The PDK used here is IHP SG13G2 with a modified .lib file: the timing, capacitance and power values were changed, while the .lef, .gds and wire RC files are unchanged. All results below are for the modified .lib, and differ from what the original PDK gives.

## config.mk

```make
export PLATFORM = ihp-sg13g2
export DESIGN_NAME = blram_arbiter
export DESIGN_NICKNAME = d
export VERILOG_FILES = /design/src/rtl/arb_pkg.sv /design/src/rtl/rr_arb2.sv /design/src/rtl/blram_arbiter.sv
export SDC_FILE = /design/constraint.sdc
export NUM_CORES = 1
export LEC_CHECK = 0
export ABC_AREA = 1
export BUFFER_PORTS_ARGS = -buffer_cell sg13g2_buf_2
export CORE_AREA = 18 18 111 114
export DETAILED_ROUTE_END_ITERATION = 10
export DIE_AREA = 0 0 129 132
export LIB_FILES = /design/modified/sg13g2_stdcell_typ_1p20V_25C.lib
export PLACE_DENSITY_LB_ADDON = 0.15
export SYNTH_ARGS = -nofsm -noshare
export SYNTH_HDL_FRONTEND = slang
export SYNTH_SLANG_ARGS = --single-unit
```

## constraint.sdc

```tcl
create_clock -name clk -period 1.1 [get_ports clk]
set_clock_uncertainty 0.15 [all_clocks]
set_input_delay 0.165 -clock clk [delete_from_list [all_inputs] [get_ports clk]]
set_output_delay 0.165 -clock clk [all_outputs]
set_load 0.01 [all_outputs]
```

## src/rtl/arb_pkg.sv

```systemverilog
// Shared definitions for the blram arbiter: default sizes and requester ids.
package arb_pkg;

  localparam int unsigned SIZE_DEF     = 14;
  localparam int unsigned DW_DEF       = 32;
  localparam int unsigned LOCK_MAX_DEF = 16;

  typedef enum logic {
    PORT_A = 1'b0,
    PORT_B = 1'b1
  } port_e;

  // Bits needed to count 0..max_val inclusive.
  function automatic int unsigned cnt_width(input int unsigned max_val);
    return (max_val < 1) ? 1 : $clog2(max_val + 1);
  endfunction

endpackage

```

## src/rtl/rr_arb2.sv

```systemverilog
// Two-way round-robin picker with a bounded burst lock for port B.
module rr_arb2
  import arb_pkg::*;
#(
  parameter int unsigned LOCK_MAX = LOCK_MAX_DEF
) (
  input  logic       clk,
  input  logic       rst,
  input  logic       a_req,
  input  logic       b_req,
  input  logic       b_lock,
  output logic [1:0] gnt
);

  localparam int unsigned  CW      = cnt_width(LOCK_MAX);
  localparam logic [CW-1:0] CNT_MAX = CW'(LOCK_MAX);

  port_e         last_winner_q, last_winner_d;
  logic [CW-1:0] lock_cnt_q, lock_cnt_d;
  logic          lock_full;
  logic          yield;

  // Grant selection and bookkeeping of winner history / lock length.
  always_comb begin
    gnt           = 2'b00;
    last_winner_d = last_winner_q;
    lock_cnt_d    = lock_cnt_q;
    lock_full     = (lock_cnt_q == CNT_MAX);
    // Forced hand-over to A once B has used up its lock budget.
    yield         = !rst && lock_full && a_req;

    if (!rst) begin
      if (a_req && b_req) begin
        if (b_lock && (lock_cnt_q < CNT_MAX)) begin
          gnt[PORT_B] = 1'b1;
        end else if (yield || (last_winner_q == PORT_B)) begin
          gnt[PORT_A] = 1'b1;
        end else begin
          gnt[PORT_B] = 1'b1;
        end
      end else if (a_req) begin
        gnt[PORT_A] = 1'b1;
      end else if (b_req && !yield) begin
        gnt[PORT_B] = 1'b1;
      end
    end

    if (gnt[PORT_A]) begin
      last_winner_d = PORT_A;
      lock_cnt_d    = '0;
    end else if (gnt[PORT_B]) begin
      last_winner_d = PORT_B;
      if (!b_lock) begin
        lock_cnt_d = '0;
      end else if (!lock_full) begin
        lock_cnt_d = lock_cnt_q + CW'(1);
      end
    end
  end

  always_ff @(posedge clk) begin
    if (rst) begin
      last_winner_q <= PORT_B;
      lock_cnt_q    <= '0;
    end else begin
      last_winner_q <= last_winner_d;
      lock_cnt_q    <= lock_cnt_d;
    end
  end

endmodule

```

## src/rtl/blram_arbiter.sv

```systemverilog
// Shares one single-port blram between the CPU (port A) and a DMA/loader
// (port B); muxes the winner onto the RAM and steers read data back.
module blram_arbiter
  import arb_pkg::*;
#(
  parameter int unsigned SIZE     = SIZE_DEF,
  parameter int unsigned DW       = DW_DEF,
  parameter int unsigned LOCK_MAX = LOCK_MAX_DEF
) (
  input  logic            clk,
  input  logic            rst,

  input  logic            a_req,
  input  logic            a_we,
  input  logic [SIZE-1:0] a_addr,
  input  logic [DW-1:0]   a_wdata,
  output logic            a_gnt,
  output logic            a_rvalid,
  output logic [DW-1:0]   a_rdata,

  input  logic            b_req,
  input  logic            b_we,
  input  logic [SIZE-1:0] b_addr,
  input  logic [DW-1:0]   b_wdata,
  input  logic            b_lock,
  output logic            b_gnt,
  output logic            b_rvalid,
  output logic [DW-1:0]   b_rdata,

  output logic            ram_we,
  output logic [SIZE-1:0] ram_addr,
  output logic [DW-1:0]   ram_wdata,
  input  logic [DW-1:0]   ram_rdata
);

  logic [1:0] gnt;
  logic       a_rvalid_q, a_rvalid_d;
  logic       b_rvalid_q, b_rvalid_d;

  rr_arb2 #(
    .LOCK_MAX (LOCK_MAX)
  ) u_rr (
    .clk    (clk),
    .rst    (rst),
    .a_req  (a_req),
    .b_req  (b_req),
    .b_lock (b_lock),
    .gnt    (gnt)
  );

  // RAM drive: B only when it wins, otherwise A's bus with writes gated off.
  always_comb begin
    a_gnt     = gnt[PORT_A];
    b_gnt     = gnt[PORT_B];
    ram_addr  = a_addr;
    ram_wdata = a_wdata;
    ram_we    = a_we && a_gnt;
    if (b_gnt) begin
      ram_addr  = b_addr;
      ram_wdata = b_wdata;
      ram_we    = b_we;
    end
    // One-hot return tag: which port owns the data arriving next cycle.
    a_rvalid_d = a_gnt && !a_we;
    b_rvalid_d = b_gnt && !b_we;
  end

  always_ff @(posedge clk) begin
    if (rst) begin
      a_rvalid_q <= 1'b0;
      b_rvalid_q <= 1'b0;
    end else begin
      a_rvalid_q <= a_rvalid_d;
      b_rvalid_q <= b_rvalid_d;
    end
  end

  assign a_rvalid = a_rvalid_q;
  assign b_rvalid = b_rvalid_q;
  assign a_rdata  = ram_rdata;
  assign b_rdata  = ram_rdata;

endmodule

```

## ihp-sg13g2_excerpts/config.mk

```make
# Excerpt of ihp-sg13g2/config.mk
# The design's config.mk overrides what is set with ?=.
export DONT_USE_CELLS += \
sg13g2_lgcp_1 \
sg13g2_sighold \
sg13g2_slgcp_1 \
sg13g2_dfrbp_2
export IO_PLACER_V ?= Metal2
export IO_PLACER_H ?= Metal3
export MIN_ROUTING_LAYER    ?= Metal2
export MAX_ROUTING_LAYER    ?= Metal5
```

## ihp-sg13g2_excerpts/tech.lef

```lef
# Excerpt of ihp-sg13g2/lef/sg13g2_tech.lef
LAYER Metal2
  TYPE ROUTING ;
  DIRECTION VERTICAL ;
  PITCH 0.48 ;
  WIDTH 0.20 ;
END Metal2
LAYER Metal3
  TYPE ROUTING ;
  DIRECTION HORIZONTAL ;
  PITCH 0.42 ;
  WIDTH 0.20 ;
END Metal3
LAYER Metal4
  TYPE ROUTING ;
  DIRECTION VERTICAL ;
  PITCH 0.48 ;
  WIDTH 0.20 ;
END Metal4
LAYER Metal5
  TYPE ROUTING ;
  DIRECTION HORIZONTAL ;
  PITCH 0.42 ;
  WIDTH 0.20 ;
END Metal5
# Excerpt of ihp-sg13g2/lef/sg13g2_stdcell.lef
SITE CoreSite
  CLASS CORE ;
  SIZE 0.48 BY 3.78 ;
END CoreSite
```

## ihp-sg13g2_excerpts/setRC.tcl

```tcl
# Excerpt of ihp-sg13g2/setRC.tcl
# Resistance in kohm and capacitance in pF, per um of wire. Final timing uses extracted values instead.
set_layer_rc -layer Metal2 -resistance 2.53519E-03 -capacitance 1.69121E-04
set_layer_rc -layer Metal3 -resistance 1.54329E-03 -capacitance 1.82832E-04
set_layer_rc -layer Metal4 -resistance 6.31424E-04 -capacitance 1.66454E-04
set_layer_rc -layer Metal5 -resistance 6.84051E-04 -capacitance 8.57431E-05
set_wire_rc -signal -resistance 2.07259E-03 -capacitance 1.73072E-04
set_wire_rc -clock -resistance 2.48603E-03 -capacitance 1.44812E-04
```

## ihp-sg13g2_excerpts/modified/cells.lib

```liberty
/* modified .lib (not the original values) */
/* An excerpt, not the whole library; the values are the modified ones that the flow read. It holds,
   for a selection of cell families, the type with the most total area after synthesis of run 1. It
   also covers part of the worst setup path after synthesis of run 1. Delay tables are given for
   some arcs of that path, cut to the rows and columns near its slews and loads. The other tables
   are samples, cut to their first index points. Other cells, attributes and tables are omitted. */
/* /design/modified/sg13g2_stdcell_typ_1p20V_25C.lib (modified) */
library (sg13g2_stdcell_typ_1p20V_25C) {
  delay_model : table_lookup;
  capacitive_load_unit (1,pf);
  leakage_power_unit : "1pW";
  time_unit : "1ns";
  voltage_unit : "1V";
  input_threshold_pct_fall : 50;
  input_threshold_pct_rise : 50;
  nom_voltage : 1.2;
  output_threshold_pct_fall : 50;
  output_threshold_pct_rise : 50;
  slew_lower_threshold_pct_fall : 20;
  slew_lower_threshold_pct_rise : 20;
  slew_upper_threshold_pct_fall : 80;
  slew_upper_threshold_pct_rise : 80;
  power_lut_template (POWER_7x7ds1) {
    variable_1 : input_transition_time;
    variable_2 : total_output_net_capacitance;
  }
  lu_table_template (TIMING_DELAY_7x7ds1) {
    variable_1 : input_net_transition;
    variable_2 : total_output_net_capacitance;
  }
  power_lut_template (passive_POWER_7x1ds1) {
    variable_1 : input_transition_time;
  }
  cell (sg13g2_buf_1) {
    area : 7.2576;
    cell_leakage_power : 66.1902;
    pin (X) {
      direction : "output";
      function : "A";
      internal_power () {
        related_pin : "A";
        rise_power (POWER_7x7ds1) {
          index_1 ("0.0186, 0.0966, 0.174");
          index_2 ("0.001, 0.0234");
          values ( \
            "0.00462868, 0.00496078", \
            "0.00440887, 0.00468108", \
            "0.00443964, 0.00463933" \
          );
        }
      }
    }
    pin (A) {
      direction : "input";
      capacitance : 0.00289714;
    }
  }
  cell (sg13g2_buf_16) {
    area : 45.36;
    pin (X) {
      direction : "output";
      function : "A";
      timing () {
        related_pin : "A";
        timing_sense : positive_unate;
        timing_type : combinational;
        cell_fall (TIMING_DELAY_7x7ds1) {
          index_1 ("0.0186, 0.0966, 0.174");
          index_2 ("0.001, 0.3744, 0.624");
          values ( \
            "0.0555482, 0.114013, 0.145475", \
            "0.0881382, 0.147741, 0.179126", \
            "0.109776, 0.171177, 0.202667" \
          );
        }
      }
    }
    pin (A) {
      direction : "input";
      capacitance : 0.0218239;
    }
  }
  cell (sg13g2_dfrbpq_1) {
    area : 48.9888;
    cell_leakage_power : 342.046;
    pin (Q) {
      direction : "output";
      function : "IQ";
      timing () {
        related_pin : "CLK";
        timing_sense : non_unate;
        timing_type : rising_edge;
        cell_fall (TIMING_DELAY_7x7ds1) {
          index_1 ("0.0186, 0.0966, 0.174");
          index_2 ("0.001, 0.0234");
          values ( \
            "0.141942, 0.192389", \
            "0.176542, 0.227105", \
            "0.199803, 0.250338" \
          );
        }
      }
    }
    pin (CLK) {
      direction : "input";
      capacitance : 0.00360058;
      internal_power () {
        rise_power (passive_POWER_7x1ds1) {
          index_1 ("0.0186, 0.0966, 0.174");
          values ( \
            "0.0130352, 0.0125794, 0.0126105" \
          );
        }
      }
    }
    pin (D) {
      direction : "input";
      capacitance : 0.00184551;
    }
    pin (RESET_B) {
      direction : "input";
      capacitance : 0.00661266;
    }
    ff (IQ,IQN) {
      clear : "RESET_B'";
      clocked_on : "CLK";
      next_state : "D";
    }
  }
  cell (sg13g2_inv_1) {
    area : 5.4432;
    cell_leakage_power : 50.4026;
    pin (Y) {
      direction : "output";
      function : "!(A)";
      timing () {
        related_pin : "A";
        timing_sense : negative_unate;
        timing_type : combinational;
        cell_rise (TIMING_DELAY_7x7ds1) {
          index_1 ("0.0186, 0.0966, 0.174");
          index_2 ("0.001, 0.0234");
          values ( \
            "0.0168631, 0.0696155", \
            "0.0326634, 0.104451", \
            "0.0405566, 0.132045" \
          );
        }
      }
    }
    pin (A) {
      direction : "input";
      capacitance : 0.00401443;
    }
  }
  cell (sg13g2_nand2_2) {
    area : 10.8864;
    cell_leakage_power : 105.993;
    pin (Y) {
      direction : "output";
      function : "!(A*B)";
      timing () {
        related_pin : "A";
        timing_sense : negative_unate;
        timing_type : combinational;
        cell_fall (TIMING_DELAY_7x7ds1) {
          index_1 ("0.0186, 0.0966");
          index_2 ("0.001, 0.0468, 0.078");
          values ( \
            "0.0238727, 0.110499, 0.167687", \
            "0.0418512, 0.146101, 0.203984" \
          );
        }
      }
    }
    pin (A) {
      direction : "input";
      capacitance : 0.0055357;
    }
    pin (B) {
      direction : "input";
      capacitance : 0.005656;
    }
  }
  cell (sg13g2_nor2_2) {
    area : 10.8864;
    pin (Y) {
      direction : "output";
      function : "!(A+B)";
      timing () {
        related_pin : "A";
        timing_sense : negative_unate;
        timing_type : combinational;
        cell_rise (TIMING_DELAY_7x7ds1) {
          index_1 ("0.0186, 0.0966");
          index_2 ("0.001, 0.0234, 0.039");
          values ( \
            "0.0260004, 0.070094, 0.10003", \
            "0.0414005, 0.0903527, 0.120814" \
          );
        }
      }
      timing () {
        related_pin : "B";
        timing_sense : negative_unate;
        timing_type : combinational;
        cell_fall (TIMING_DELAY_7x7ds1) {
          index_1 ("0.0186, 0.0966, 0.174");
          index_2 ("0.0234, 0.039, 0.0648");
          values ( \
            "0.0314229, 0.0429362, 0.0618801", \
            "0.0574529, 0.0722304, 0.093683", \
            "0.0744902, 0.0933926, 0.119039" \
          );
        }
      }
    }
    pin (A) {
      direction : "input";
      capacitance : 0.00574529;
    }
    pin (B) {
      direction : "input";
      capacitance : 0.00554828;
    }
  }
  cell (sg13g2_nor2b_1) {
    area : 9.072;
    cell_leakage_power : 67.7342;
    pin (Y) {
      direction : "output";
      function : "!(A+!B_N)";
    }
    pin (A) {
      direction : "input";
      capacitance : 0.00289425;
    }
    pin (B_N) {
      direction : "input";
      capacitance : 0.00224327;
    }
  }
  cell (sg13g2_nor3_2) {
    area : 16.3296;
    pin (Y) {
      direction : "output";
      function : "!(A+B+C)";
      timing () {
        related_pin : "C";
        timing_sense : negative_unate;
        timing_type : combinational;
        cell_rise (TIMING_DELAY_7x7ds1) {
          index_1 ("0.0186, 0.0966");
          index_2 ("0.001, 0.0468");
          values ( \
            "0.0305566, 0.167327", \
            "0.0458881, 0.186674" \
          );
        }
      }
    }
    pin (A) {
      direction : "input";
      capacitance : 0.00570209;
    }
    pin (B) {
      direction : "input";
      capacitance : 0.00569428;
    }
    pin (C) {
      direction : "input";
      capacitance : 0.00551613;
    }
  }
  cell (sg13g2_o21ai_1) {
    area : 9.072;
    cell_leakage_power : 65.8528;
    pin (Y) {
      direction : "output";
      function : "!((A1+A2)*B1)";
      timing () {
        related_pin : "A2";
        timing_sense : negative_unate;
        timing_type : combinational;
        cell_rise (TIMING_DELAY_7x7ds1) {
          index_1 ("0.0186, 0.0966");
          index_2 ("0.001, 0.0234");
          values ( \
            "0.0368448, 0.136309", \
            "0.0553754, 0.158755" \
          );
        }
      }
      internal_power () {
        related_pin : "B1";
        rise_power (POWER_7x7ds1) {
          index_1 ("0.0186, 0.0966, 0.174");
          index_2 ("0.001, 0.0234, 0.039");
          values ( \
            "0.0019678, 0.00256453, 0.00255567", \
            "0.00178959, 0.00229028, 0.00233556", \
            "0.00196188, 0.0021222, 0.00228064" \
          );
        }
      }
    }
    pin (A1) {
      direction : "input";
      capacitance : 0.00337155;
    }
    pin (A2) {
      direction : "input";
      capacitance : 0.0033406;
    }
    pin (B1) {
      direction : "input";
      capacitance : 0.00320963;
    }
  }
  cell (sg13g2_tiehi) {
    area : 7.2576;
    cell_leakage_power : 49.3562;
    pin (L_HI) {
      direction : "output";
      function : "1";
    }
  }
}
```

Results with the modified .lib:
# --- Word-level counts from Yosys, hierarchy flattened ---
# Cells that the tools add are included.
op_classes:
  add_sub_neg: 1
  n_lt_le_gt_ge: 1
  eq_ne: 2
  muxes: 16
  reduce_logical: 16
ops:
  columns: ["operator", "n"]
  rows:
  - ["2-to-1 mux 32 bit", 1]
  - ["2-to-1 mux 14 bit", 1]
  - ["2-to-1 mux 1 bit", 10]
  - ["2-to-1 mux 5 bit", 2]
  - ["logical AND 1 bit", 8]
  - ["adder 5 x 1 -> 5 bit (second input constant)", 1]
  - ["== test 5 bit (second input constant)", 1]
  - ["less-than comparator 5 bit (second input constant)", 1]
  - ["zero test 1 bit", 4]
  - ["2-to-1 mux 2 bit", 2]
  - ["!= test 2 bit (second input constant)", 1]
  - ["AND reduction 2 bit", 1]
  - ["nonzero test 2 bit", 1]
  - ["OR reduction 2 bit", 1]
  - ["logical OR 1 bit", 1]
totals:
  reg_bits: 8
  inputBits: 131
  output_inout_bits: 115
  wordCells: 40

# --- Longest topological paths before layout ---
# Gate-level depths: netlist of run 1.
depth:
  ltp_word: 11
  ltp_mapped: 11
  ltp_nobuf: 10

# --- Hierarchy ---
# From an unflattened synthesis of run 1, not the netlist that was laid out.
unflattened:
  cells_unflattened: 284
  area_unflattened_um2: 2774.2
modules_own_cells:
  columns: ["module", "n_inst", "cells_each", "area_per_inst_um2"]
  rows:
  - ["blram_arbiter", 1, 222, 1968.6]
  - ["rr_arb2", 1, 62, 805.6]

# --- Least setup slack after synthesis of run 1 ---
# Ideal clock, no wire load.
synth_timing:
  path_kind: "reg2out"
  startpoint: "reg u_rr.lock_cnt_q[0]"
  endpoint: "out ram_addr[10]"
  t_arrival_ns: 0.716
  required_ns: 0.785
  slack_ns: 0.069
  path_stages_with_launch: 10
  path_buffers: 2
  path_cell_list: "dfrbpq_1 nor2_2 nand2_2 nor3_2 nor2b_1 nor3_2 nor2_2 buf_16 buf_16 o21ai_1"
synth_via:
  elab_chain_cells: 10
synth_lines:
  columns: ["element", "line", "text"]
  rows:
  - ["from (decl)", "rr_arb2.sv:19", "logic [CW-1:0] lock_cnt_q, lock_cnt_d;"]
  - ["from (signal assigned)", "rr_arb2.sv:67", "lock_cnt_q <= lock_cnt_d;"]
  - ["== test 5 bit", "rr_arb2.sv:28", "lock_full = (lock_cnt_q == CNT_MAX);"]
  - ["logical AND 1 bit (2 in series)", "rr_arb2.sv:30", "yield = !rst && lock_full && a_req;"]
  - ["zero test 1 bit", "rr_arb2.sv:43", "end else if (b_req && !yield) begin"]
  - ["logical AND 1 bit", "rr_arb2.sv:43", null]
  - ["2-to-1 mux 1 bit", "rr_arb2.sv:43", null]
  - ["2-to-1 mux 1 bit", "rr_arb2.sv:41", "end else if (a_req) begin"]
  - ["2-to-1 mux 2 bit *", "rr_arb2.sv:33", "if (a_req && b_req) begin"]
  - ["2-to-1 mux 2 bit *", "rr_arb2.sv:32", "if (!rst) begin"]
  - ["via b_gnt", "blram_arbiter.sv:26", "output logic b_gnt,"]
  - ["2-to-1 mux 14 bit *", "blram_arbiter.sv:58", "if (b_gnt) begin"]
  - ["to (decl)", "blram_arbiter.sv:31", "output logic [SIZE-1:0] ram_addr,"]
# The timed path passes the listed nets; every way through them passes the cells marked *.

# --- Final worst setup path of run 1 ---
layout_timing:
  startpoint: "reg u_rr.lock_cnt_q[0]"
  endpoint: "out ram_wdata[5]"
layout_via:
  elab_chain_cells: 10
layout_lines:
  columns: ["element", "line", "text"]
  rows:
  - ["== test 5 bit", "rr_arb2.sv:28", null]
  - ["logical AND 1 bit (2 in series)", "rr_arb2.sv:30", null]
  - ["zero test 1 bit", "rr_arb2.sv:43", null]
  - ["logical AND 1 bit", "rr_arb2.sv:43", null]
  - ["2-to-1 mux 1 bit", "rr_arb2.sv:43", null]
  - ["2-to-1 mux 1 bit", "rr_arb2.sv:41", null]
  - ["2-to-1 mux 2 bit *", "rr_arb2.sv:33", null]
  - ["2-to-1 mux 2 bit *", "rr_arb2.sv:32", null]
  - ["2-to-1 mux 32 bit *", "blram_arbiter.sv:58", null]
  - ["to (decl)", "blram_arbiter.sv:32", "output logic [DW-1:0] ram_wdata,"]
# Every way passes the cells marked *; elsewhere a longest branch is shown, timed or not.

# --- The excerpt's cells in the synthesized netlist of run 1 ---
synth_cells_by_type:
  columns: ["cell_type", "n", "total_area_um2"]
  rows:
  - ["o21ai_1", 54, 489.9]
  - ["buf_1", 64, 464.5]
  - ["dfrbpq_1", 8, 391.9]
  - ["buf_16", 7, 317.5]
  - ["inv_1", 54, 293.9]
  - ["nand2_2", 23, 250.4]
  - ["nor2b_1", 11, 99.8]
  - ["nor3_2", 3, 49.0]
  - ["nor2_2", 2, 21.8]
  - ["tiehi", 1, 7.3]
  - ["types not in the excerpt (8)", 55, 430.0]
  - ["total", 282, 2815.9]

# --- Cell delays on the worst setup path before layout of run 1 ---
# Ideal clock, no wire load.
synth_launch:
  path_kind: "reg2out"
  launch_clk_at_ns: 0.0000
synth_path_arcs:
  columns: ["cell_type", "arc", "edges", "input_transition_ns", "fanout", "load_cap_pF", "cell_delay_ns", "t_out_ns"]
  rows:
  - ["dfrbpq_1", "CLK -> Q", "rise -> fall", 0.0000, 5, 0.0180, 0.1719, 0.1719]
  - ["nor2_2", "A -> Y", "fall -> rise", 0.0581, 2, 0.0091, 0.0506, 0.2225]
  - ["nand2_2", "A -> Y", "rise -> fall", 0.0396, 2, 0.0081, 0.0430, 0.2655]
  - ["nor3_2", "C -> Y", "fall -> rise", 0.0346, 1, 0.0030, 0.0396, 0.3051]
  - ["nor2b_1", "A -> Y", "rise -> fall", 0.0381, 2, 0.0082, 0.0302, 0.3353]
  - ["nor3_2", "C -> Y", "fall -> rise", 0.0257, 4, 0.0172, 0.0804, 0.4157]
  - ["nor2_2", "B -> Y", "rise -> fall", 0.0940, 4, 0.0314, 0.0641, 0.4798]
  - ["buf_16", "A -> X", "fall -> fall", 0.0454, 10, 0.1450, 0.0894, 0.5692]
  - ["buf_16", "A -> X", "fall -> fall", 0.0382, 10, 0.0384, 0.0696, 0.6388]
  - ["o21ai_1", "A2 -> Y", "fall -> rise", 0.0209, 1, 0.0100, 0.0774, 0.7162]
synth_capture:
  t_arrival_ns: 0.7162
  required_ns: 0.7850
  slack_ns: 0.0688

Results with the modified .lib:
==> results of run 1 <==
-- path summary, 6_finish.rpt --
check	slack, ns	startpoint	to	cells after the start
setup / recovery	-0.24	u_rr.lock_cnt_q[0]$_SDFFE_PP0P_	ram_wdata[5]	11
hold / removal	0.06	rst	u_rr.last_winner_q$_SDFFE_PP1P_	3
setup reg to reg	0.07	u_rr.lock_cnt_q[0]$_SDFFE_PP0P_	u_rr.last_winner_q$_SDFFE_PP1P_	11
hold reg to reg	0.15	u_rr.lock_cnt_q[3]$_SDFFE_PP0P_	u_rr.lock_cnt_q[3]$_SDFFE_PP0P_	3
-- power breakdown --
group          total [mW]  switching, mW  internal (mW)
sequential          0.485        0.00399          0.481
clock               0.163         0.0813         0.0811
combinational       0.568          0.268          0.300
total                1.21          0.353          0.861
-- synth_stat cells --
cell      number  area [um^2]
nor2b_1       11         99.8
inv_1         54          294
nor3_2         3         49.0
buf_2          3         27.2
nor2_2         2         21.8
buf_16         7          318
nor2_1         8         58.1
nand3_1        3         27.2
nor3_1         4         36.3
o21ai_1       54          490
buf_1         64          464
inv_2          3         21.8
nand2_2       23          250
tiehi          1         7.26
dfrbpq_1       8          392
nand3b_1       1         12.7
nor4_1         2         21.8
nand2_1       31          225
-- logic make-up (layout without fill, tap and decap cells) --
kind of cell	after synthesis	count (layout)
buf+inv	131	258
simple gates	88	88
compound gates	54	54
flops	8	8
other cells	1	8
-- area by class of cell --
| cell class | instances | area, um^2 | share of cell area |
|---|---|---|---|
| clock buffers | 3 | 43.5 | 0.00990 |
| inverters | 57 | 321 | 0.0730 |
| multi-input cells | 142 | 1340 | 0.304 |
| flip-flops and latches | 8 | 401 | 0.0911 |
| tie cells | 8 | 58.1 | 0.0132 |
| repair buffers | 198 | 2240 | 0.509 |
-- critical path, cell delays in order, from the launching register on --
cell and delay (ns):
dfrbpq_2 0.17, nor2_2 0.05, nand2_2 0.05, nor3_2 0.06
nor2b_2 0.03, nor3_2 0.06, nor2_2 0.06, buf_8 0.08
buf_16 0.07, buf_8 0.06, o21ai_1 0.09, buf_2 0.10
-- sequential cells by signal, summed over array words and instances (netlist names) --
signal / cells
u_rr.lock_cnt_q: 5
a_rvalid: 1
b_rvalid: 1
u_rr.last_winner_q: 1
-- metal layers --
layer   wire [um]  share of wire  GRT usage
Metal2       4860           0.53      0.162
Metal3       4080           0.45      0.120
Metal4        138          0.015   0.000270
Metal5          0              0          0
-- cells in the final DEF, fill, tap and decap left out --
cell	count
dlygate4sd3_1	2
buf_4	3
nor2b_2	1
nor2_2	5
nand3_1	3
tiehi	8
nor3_2	3
inv_4	1
nor3_1	4
dfrbpq_1	3
nand2_2	31
o21ai_1	54
nor2_1	5
dfrbpq_2	5
nor2b_1	10
nand2_1	23
buf_16	7
buf_2	151
buf_1	23
nand3b_1	1
inv_1	53
inv_2	3
buf_8	15
nor4_1	2
-- what timing repair did --
item / in CTS / in global routing
endpoints found under the setup margin: 48 / 56
pin swaps: 3 / 5
setup buffers: 11 / 8
gates resized for setup: 25 / 31
hold endpoints to repair: 2 / 0
hold buffers: 2 / 0
-- through the flow --
step	instance area (um^2)	setup WS, ns
after CTS	4080	-0.203
after global routing	4400	-0.307
after global placement	3810	-0.0829
final	4400	-0.239
after floorplan	2870	0.0688
after detailed placement	3810	-0.186
==> impl_metrics.py, run 1 <==
metrics = {
    "synth": {
        "synth_comb_area_leader": "buffers and inverters",
        "yosysWarningCount": 1,
        "synth_cells": 282,
        "synth_compound_area_frac": 0.174,
        "synth_xor_area_frac": 0,
        "synth_cell_types": 18,
        "yosysSeqAreaShare": 0.139,
        "synth_mux_area_frac": 0,
        "synth_area_um2": 2820,
        "synthSimpleGateAreaFrac": 0.285,
        "synth_area_per_cell_um2": 9.99,
        "ys_ff_latch": 8,
    },
    "timing": {
        "worst_slew_pin_slew_ns": 0.176,
        "drv_fanout": 0,
        "maxSlewViolCount": 0,
        "setup_viol": 49,
        "hold_viol": 0,
        "tns_ns": -8.73,
        "fin_crit_ns": 1.34,
        "fmax_mhz": 747,
        "fin_ws_ns": -0.239,
        "slew-limit-headroom": 0.930,
        "min_period_over_period": 1.22,
        "fin_hold_ws_ns": 0.0574,
        "rsz0062_at_grt": "yes",
    },
    "detailed_routing": {
        "first_pass_iters": 4,
        "antenna_violating_nets_post_route": 0,
        "vias": 1945,
        "drc_errors": 0,
        "wl_per_cell_um": 21.8,
        "drt-initial-drc-count": 59,
        "routed_wl_mm": 9.08,
        "via_per_inst": 4.68,
    },
    "floorplanning": {
        "coreArea_um2": 8750,
        "fp-row-count": 25,
        "num_io_pins": 246,
        "die_area_um2": 17000,
        "die_h_um": 132,
        "num_tap_cells": 0,
        "fp.dieW_um": 129,
        "start_util": 0.322,
    },
    "worst_setup_path": {
        "crit_path_max_fanout": 8,
        "crit_type": "reg -> out",
        "cp.arrival_ns": 1.02,
        "endpoint_kind": "output pin",
        "required_ns": 0.78,
        "critPathLaunchType": "flop",
    },
    "global_route": {
        "grt_pass1_vias": 2026,
        "grt_overflow": 0,
        "grt_max_degree": 9,
        "grt_pass1_wl_mm": 13.3,
        "gr-usage-all-layers": 0.0697,
        "antenna_found_initial": 0,
    },
    "placement": {
        "routabilityCongestion": 0.599,
        "place_inst": 401,
        "hpwl_mm": 7.89,
        "portBuffers": 149,
    },
    "layout": {
        "layoutNonFillerInstCount": 416,
        "area_delta_synth_final_pct": 56.2,
        "final_layout_size_suffix_gt1_frac": 0.541,
        "diodes": 0,
        "postLayoutCoreUtil": 0.503,
        "final_net_count": 549,
        "n_fill_cell": 569,
    },
    "cts": {
        "clkSinkCount": 8,
        "clk_pin_slew_ns": 0.03,
        "clock-root-buffer": "buf_4",
        "clock_path_buffers": 2,
        "cts.htree.levels": 1,
        "cts_made_buffers": 3,
        "clock_latency_ns": 0.15,
        "cts_tree": "built",
    },
    "power": {
        "finalPower_mw": 1.21,
        "p_leak_nw": 243,
        "vdd_ir_drop_max_mv": 3.40,
        "power_density_nw_per_um2": 276,
    },
    "status": {
        "status": "complete, but fails checks",
        "failed_checks": "negative setup slack",
    },
    "job": {
        "drv_cap": 0,
    },
    "hold_path": {
        "hold_path.class": "in -> reg",
    },
}
No activity file was read; power rests on OpenSTA's default activity.
==> run 2, diff against run 1 <==
--- a/config.mk
+++ b/config.mk
@@ -7,11 +7,12 @@
 export LEC_CHECK = 0
 export ABC_AREA = 1
 export BUFFER_PORTS_ARGS = -buffer_cell sg13g2_buf_2
-export CORE_AREA = 18 18 111 114
+export CORE_AREA = 18 18 110 113
 export DETAILED_ROUTE_END_ITERATION = 10
-export DIE_AREA = 0 0 129 132
+export DIE_AREA = 0 0 128 131
 export LIB_FILES = /design/modified/sg13g2_stdcell_typ_1p20V_25C.lib
 export PLACE_DENSITY_LB_ADDON = 0.15
 export SYNTH_ARGS = -nofsm -noshare
 export SYNTH_HDL_FRONTEND = slang
+export SYNTH_HIERARCHICAL = 1
 export SYNTH_SLANG_ARGS = --single-unit
Results with the modified .lib:
==> impl_metrics.py, run 2 <==
metrics = {
    "detailed_routing": {
        "wl_metal2_mm": 4.74,
        "drt-initial-drc-count": 152,
        "antenna_violating_nets_post_route": 0,
        "first_pass_iters": 4,
        "wl_metal3_mm": 4.29,
        "vias": 1942,
        "drc_errors": 0,
        "wl_metal4_um": 200,
        "wl_per_cell_um": 22.1,
        "via_per_inst": 4.65,
        "routed_wl_mm": 9.22,
    },
    "synth": {
        "synthSimpleGateAreaFrac": 0.288,
        "ys_ff_latch": 8,
        "synth_area_um2": 2770,
        "synth_comb_area_leader": "buffers and inverters",
        "yosysTopAreaCell": "o21ai_1",
        "ys.flop_type": "dfrbpq_1",
        "synth_cells": 284,
        "yosysMostFrequentCell": "buf_1",
        "synthTopCellsByArea": "o21ai_1 17%, buf_1 17%, dfrbpq_1 14%, inv_1 11%, nand2_1 10%",
        "synthDominantCellAreaShare": 0.173,
        "yosysWarningCount": 4,
        "synth_xor_area_frac": 0,
        "synth_compound_area_frac": 0.173,
        "synth_cell_types": 20,
        "yosys-top-cells-count": "64 x buf_1, 54 x inv_1, 53 x o21ai_1",
        "synth_mux_area_frac": 0,
        "yosysSeqAreaShare": 0.141,
        "synth_area_per_cell_um2": 9.77,
    },
    "hold_path": {
        "hp-start": "rst",
        "hold_path.class": "in -> reg",
        "min_path_cells": 3,
        "hold_end": "a_rvalid$_SDFF_PP0_",
    },
    "timing": {
        "fin_crit_ns": 1.29,
        "slew-limit-headroom": 0.934,
        "tns_ns": -8.32,
        "setup_viol": 54,
        "hold_viol": 0,
        "fmax_mhz": 777,
        "maxSlewViolCount": 0,
        "drv_fanout": 0,
        "rsz0062_at_grt": "yes",
        "fin_hold_ws_ns": 0.0697,
        "min_period_over_period": 1.17,
        "worst_slew_pin_slew_ns": 0.164,
        "fin_ws_ns": -0.188,
    },
    "power": {
        "seq_power_share": 0.410,
        "power.share.clock": 0.140,
        "power_density_nw_per_um2": 281,
        "vdd_ir_drop_max_mv": 6.70,
        "finalPower_mw": 1.18,
        "p_leak_nw": 226,
        "p_sw_frac": 0.292,
        "p_sw_mw": 0.343,
        "internal_power_mw": 0.833,
        "p_comb_frac": 0.450,
    },
    "cts": {
        "clkSinkCount": 8,
        "clock-root-buffer": "buf_4",
        "clock_path_buffers": 2,
        "cts.htree.levels": 1,
        "cts_tree": "built",
        "clk_pin_slew_ns": 0.03,
        "clock_latency_ns": 0.15,
        "cts_made_buffers": 3,
    },
    "worst_setup_path": {
        "critPathLaunchType": "flop",
        "cp.arrival_ns": 0.97,
        "r2r_slack_ns": -0.05,
        "r2r-start": "u_rr/lock_cnt_q[2]$_SDFFE_PP0P_",
        "r2r_cells": 12,
        "required_ns": 0.78,
        "crit_path_max_fanout": 7,
        "endpoint_kind": "output pin",
        "reg2reg_to": "u_rr/lock_cnt_q[1]$_SDFFE_PP0P_",
        "crit_type": "reg -> out",
        "cp-startpoint": "u_rr/lock_cnt_q[1]$_SDFFE_PP0P_",
    },
    "layout": {
        "n_fill_cell": 550,
        "seq_area_um2": 399,
        "final_common_cell": "buf_2",
        "regMostFlops": "u_rr/lock_cnt_q",
        "final_layout_size_suffix_gt1_frac": 0.498,
        "final_cell_mix": "152 x buf_2, 54 x inv_1, 53 x o21ai_1",
        "diodes": 0,
        "largest_reg_flops": 5,
        "final_net_count": 551,
        "multi_input_comb_area_um2": 1310,
        "postLayoutCellArea_um2": 4190,
        "area_delta_synth_final_pct": 50.9,
    },
    "global_route": {
        "grt_overflow": 0,
        "gr-usage-all-layers": 0.0707,
        "antenna_found_initial": 0,
        "grt_pass1_vias": 1938,
        "grt_pass1_wl_mm": 12.8,
        "grt_max_degree": 9,
    },
    "placement": {
        "dpl-instance-area_um2": 3720,
        "portBuffers": 149,
        "pre_cts_slack_ns": -0.0425,
        "hpwl_mm": 7.88,
        "routabilityCongestion": 0.617,
    },
    "floorplanning": {
        "num_io_pins": 246,
        "fp-row-count": 24,
        "start_util": 0.334,
        "num_tap_cells": 0,
        "coreArea_um2": 8320,
        "die_h_um": 131,
        "die_area_um2": 16800,
        "fp.dieW_um": 128,
    },
    "status": {
        "status": "complete, but fails checks",
        "failed_checks": "negative setup slack",
    },
    "job": {
        "drv_cap": 0,
    },
}
==> run 2: logic make-up (layout without fill, tap and decap cells) <==
family / Yosys count / after routing
buffers and inverters: 131 / 259
AND/OR/NAND/NOR: 90 / 90
AO/OA/AOI/OAI: 53 / 53
flip-flops: 8 / 8
other: 2 / 8
==> run 2: worst max-delay path, cell delays in order, from the launching register on <==
cell      delay [ns]
dfrbpq_2        0.17
nor2_2          0.05
nand2_2         0.05
nor3_2          0.07
nor2b_2         0.03
nor3_2          0.08
nor2_2          0.06
buf_8           0.09
buf_2           0.08
o21ai_1         0.06
buf_2           0.08
==> run 2: per-layer routing <==
layer | share of wire | up-vias | track usage
Metal1 | - | 1062 | -
Metal2 | 0.51 | 845 | 0.161
Metal3 | 0.46 | 35 | 0.124
Metal4 | 0.022 | 0 | 0
Metal5 | 0 | - | 0
==> run 2: layout make-up <==
| class | count | area share |
|---|---|---|
| tie cells | 8 | 0.0139 |
| clock buffers | 3 | 0.0104 |
| inverters | 57 | 0.0754 |
| repair buffers | 199 | 0.493 |
| flip-flops and latches | 8 | 0.0953 |
| multi-input cells | 143 | 0.312 |
==> run 2: power by group through the flow <==
stage	combinational (mW)	clock [mW]	sequential, mW
2_1_floorplan	0.304	0	0.486
4_1_cts	0.510	0.173	0.481
5_1_grt	0.576	0.185	0.482
3_5_place_dp	0.456	0	0.485
6_report	0.530	0.165	0.482
3_3_place_gp	0.452	0	0.485
==> run 2: stage by stage <==
stage,instances,utilization
floorplan,290,-
global placement,395,0.448
detailed placement,395,0.448
CTS,418,0.491
global route,418,0.503
finish,418,0.503
==> run 2: timing repair <==
action,in CTS,in global routing
endpoints found under the hold margin,2,0
pin swaps,19,20
setup buffers,18,6
cloned,0,0
gates resized for setup,17,15
setup endpoints to repair,49,54
hold buffers,2,0
==> run 2: how the worst max path moves through the flow <==
stage / endpoint / slack (ns)
finish: ram_wdata[8] / -0.19
global route: ram_wdata[20] / -0.24
detailed placement: ram_wdata[10] / -0.04
CTS: ram_wdata[0] / -0.15
global placement: ram_addr[4] / -0.01
floorplan: ram_addr[0] / 0.04
==> run 3, diff against run 2 <==
--- a/config.mk
+++ b/config.mk
@@ -5,11 +5,11 @@
 export SDC_FILE = /design/constraint.sdc
 export NUM_CORES = 1
 export LEC_CHECK = 0
-export ABC_AREA = 1
 export BUFFER_PORTS_ARGS = -buffer_cell sg13g2_buf_2
-export CORE_AREA = 18 18 110 113
+export CAP_MARGIN = 20
+export CORE_AREA = 18 18 106 109
 export DETAILED_ROUTE_END_ITERATION = 10
-export DIE_AREA = 0 0 128 131
+export DIE_AREA = 0 0 124 127
 export LIB_FILES = /design/modified/sg13g2_stdcell_typ_1p20V_25C.lib
 export PLACE_DENSITY_LB_ADDON = 0.15
 export SYNTH_ARGS = -nofsm -noshare
Results with the modified .lib:
==> impl_metrics.py, run 3 <==
metrics = {
    "placement": {
        "pre_cts_slack_ns": -0.188,
        "dpl-instance-area_um2": 3430,
        "routabilityCongestion": 0.640,
        "portBuffers": 149,
        "place_inst": 296,
        "hpwl_mm": 7.79,
    },
    "detailed_routing": {
        "drt-initial-drc-count": 56,
        "wl_per_cell_um": 28.5,
        "via_per_inst": 4.92,
        "vias": 1497,
        "first_pass_iters": 4,
        "wl_metal2_mm": 4.63,
        "drc_errors": 0,
        "wl_metal4_um": 157,
        "antenna_violating_nets_post_route": 0,
        "routed_wl_mm": 8.68,
        "wl_metal3_mm": 3.88,
    },
    "power": {
        "p_leak_nw": 213,
        "vdd_ir_drop_max_mv": 2.36,
        "p_sw_frac": 0.251,
        "p_comb_frac": 0.433,
        "power.share.clock": 0.154,
        "seq_power_share": 0.413,
        "p_sw_mw": 0.286,
        "internal_power_mw": 0.851,
        "finalPower_mw": 1.14,
        "power_density_nw_per_um2": 311,
    },
    "global_route": {
        "grt_max_degree": 9,
        "grt_pass1_vias": 1669,
        "grt_pass1_wl_mm": 11.9,
        "grt_overflow": 0,
        "antenna_found_initial": 0,
        "gr-usage-all-layers": 0.0696,
    },
    "timing": {
        "worst_slew_pin_slew_ns": 0.158,
        "hold_viol": 0,
        "slew-limit-headroom": 0.937,
        "rsz0062_at_grt": "yes",
        "min_period_over_period": 1.25,
        "drv_fanout": 0,
        "fin_crit_ns": 1.38,
        "tns_ns": -11.94,
        "setup_viol": 49,
        "maxSlewViolCount": 0,
        "fmax_mhz": 727,
        "fin_hold_ws_ns": 0.0752,
        "fin_ws_ns": -0.275,
    },
    "layout": {
        "final_cell_mix": "152 x buf_2, 37 x mux2_1, 21 x buf_1",
        "diodes": 0,
        "final_common_cell": "buf_2",
        "area_delta_synth_final_pct": 51.1,
        "multi_input_comb_area_um2": 1330,
        "seq_area_um2": 397,
        "n_fill_cell": 500,
        "regMostFlops": "u_rr/lock_cnt_q",
        "layoutNonFillerInstCount": 304,
        "final_net_count": 436,
        "postLayoutCoreUtil": 0.482,
        "final_layout_size_suffix_gt1_frac": 0.615,
        "largest_reg_flops": 5,
        "postLayoutCellArea_um2": 3660,
    },
    "worst_setup_path": {
        "reg2reg_to": "u_rr/lock_cnt_q[4]$_SDFFE_PP0P_",
        "required_ns": 0.78,
        "crit_path_max_fanout": 8,
        "path_depth": 8,
        "max_stage_delay_ns": 0.17,
        "cp_slowest_cell": "dfrbpq_2",
        "crit_path_frequent_cell": "buf_2",
        "cp.arrival_ns": 1.06,
        "r2r_slack_ns": 0.10,
        "worst-path-buf-inv": 4,
        "critPathLaunchType": "flop",
        "crit_type": "reg -> out",
        "r2r_cells": 6,
        "endpoint_kind": "output pin",
        "path_delay_family": "buffers and inverters",
        "r2r-start": "u_rr/lock_cnt_q[4]$_SDFFE_PP0P_",
        "path_cells": "nand2b_1 -> a22oi_1 -> o21ai_1 -> inv_2 -> buf_2 -> buf_8 -> mux2_1 -> buf_2",
    },
    "status": {
        "failed_checks": "negative setup slack",
        "status": "complete, but fails checks",
    },
    "synth": {
        "yosysSeqAreaShare": 0.162,
        "synthTopCellsByArea": "mux2_1 28%, buf_1 19%, dfrbpq_1 16%, mux2_2 7.4%, buf_16 5.6%",
        "yosysWarningCount": 4,
        "yosysMostFrequentCell": "buf_1",
        "ys_ff_latch": 8,
        "synth_cell_types": 25,
        "synthDominantCellAreaShare": 0.277,
        "ys.flop_type": "dfrbpq_1",
        "synth_cells": 180,
        "synth_area_per_cell_um2": 13.4,
        "synth_area_um2": 2420,
        "yosysTopAreaCell": "mux2_1",
        "yosys-top-cells-count": "64 x buf_1, 37 x mux2_1, 9 x mux2_2",
    },
    "floorplanning": {
        "start_util": 0.319,
        "die_area_um2": 15700,
        "die_h_um": 127,
        "num_io_pins": 246,
        "num_tap_cells": 0,
        "fp-row-count": 23,
        "coreArea_um2": 7600,
        "fp.dieW_um": 124,
    },
    "cts": {
        "clock-root-buffer": "buf_4",
        "clk_pin_slew_ns": 0.04,
        "cts_tree": "built",
        "cts.htree.levels": 1,
        "clkSinkCount": 8,
        "cts_made_buffers": 3,
        "clock_latency_ns": 0.15,
        "clock_path_buffers": 2,
    },
    "hold_path": {
        "hp-start": "rst",
        "hold_path.class": "in -> reg",
        "min_path_cells": 3,
        "hold_end": "b_rvalid$_SDFF_PP0_",
    },
    "job": {
        "drv_cap": 0,
    },
}
run 3: cell types whose count changed in the layout (fill, tap and decap cells not counted), moves of 7 or more:
| cell | previous run | this run |
|---|---|---|
| inv_1 | 54 | 5 |
| mux2_1 | 0 | 37 |
| nand2_2 | 16 | 2 |
| o21ai_1 | 53 | 8 |
| buf_1 | 28 | 21 |
| mux2_2 | 0 | 9 |
| nand2_1 | 38 | 2 |
run 3: cell type report:
type	instances	share of cell area
multi-input combinational	94	0.365
inverter	6	0.00942
tie	8	0.0159
timing repair buffer	184	0.488
sequential	8	0.109
clock buffer	4	0.0139
run 3: worst max-delay path by stage:
stage	startpoint	endpoint
2_1_floorplan	u_rr/last_winner_q$_SDFFE_PP1P_	ram_addr[10]
3_3_place_gp	a_req	ram_wdata[17]
3_5_place_dp	a_req	ram_wdata[17]
4_1_cts	u_rr/lock_cnt_q[4]$_SDFFE_PP0P_	ram_wdata[7]
5_1_grt	u_rr/lock_cnt_q[4]$_SDFFE_PP0P_	ram_wdata[12]
6_report	u_rr/lock_cnt_q[4]$_SDFFE_PP0P_	ram_wdata[7]
run 3: logic make-up after synthesis:
| logic type | share of synthesized area |
|---|---|
| simple gates | 0.121 |
| compound gates | 0.0690 |
| buf+inv | 0.291 |
| other cells | 0.00600 |
| mux | 0.352 |
| flops | 0.162 |
run 3: worst register-to-register path, stage delays in order (launching register included):
cell and delay [ns]:
dfrbpq_2 0.17, nand2b_1 0.09, a22oi_1 0.11, buf_1 0.09, o21ai_1 0.09, or3_2 0.10, a21oi_1 0.08
run 3: per-layer routing:
layer	track usage	part of all wire
Metal5	0	0
Metal4	0.00579	0.018
Metal3	0.113	0.45
Metal2	0.168	0.53
run 3: repair_timing:
action                     4_1_cts  5_1_grt
resized for setup               12        5
hold endpoints to repair         2        0
pin swaps                        4        0
setup endpoints to repair       50       49
setup buffers                    2        1
hold buffers                     2        0
run 3: power groups by stage:
| stage | logic, mW | registers, mW | clock network [mW] |
|---|---|---|---|
| final | 0.493 | 0.469 | 0.175 |
| after global routing | 0.529 | 0.469 | 0.193 |
| after CTS | 0.486 | 0.469 | 0.180 |
| after detailed placement | 0.466 | 0.474 | 0 |
| after global placement | 0.464 | 0.474 | 0 |
| after floorplan | 0.317 | 0.475 | 0 |
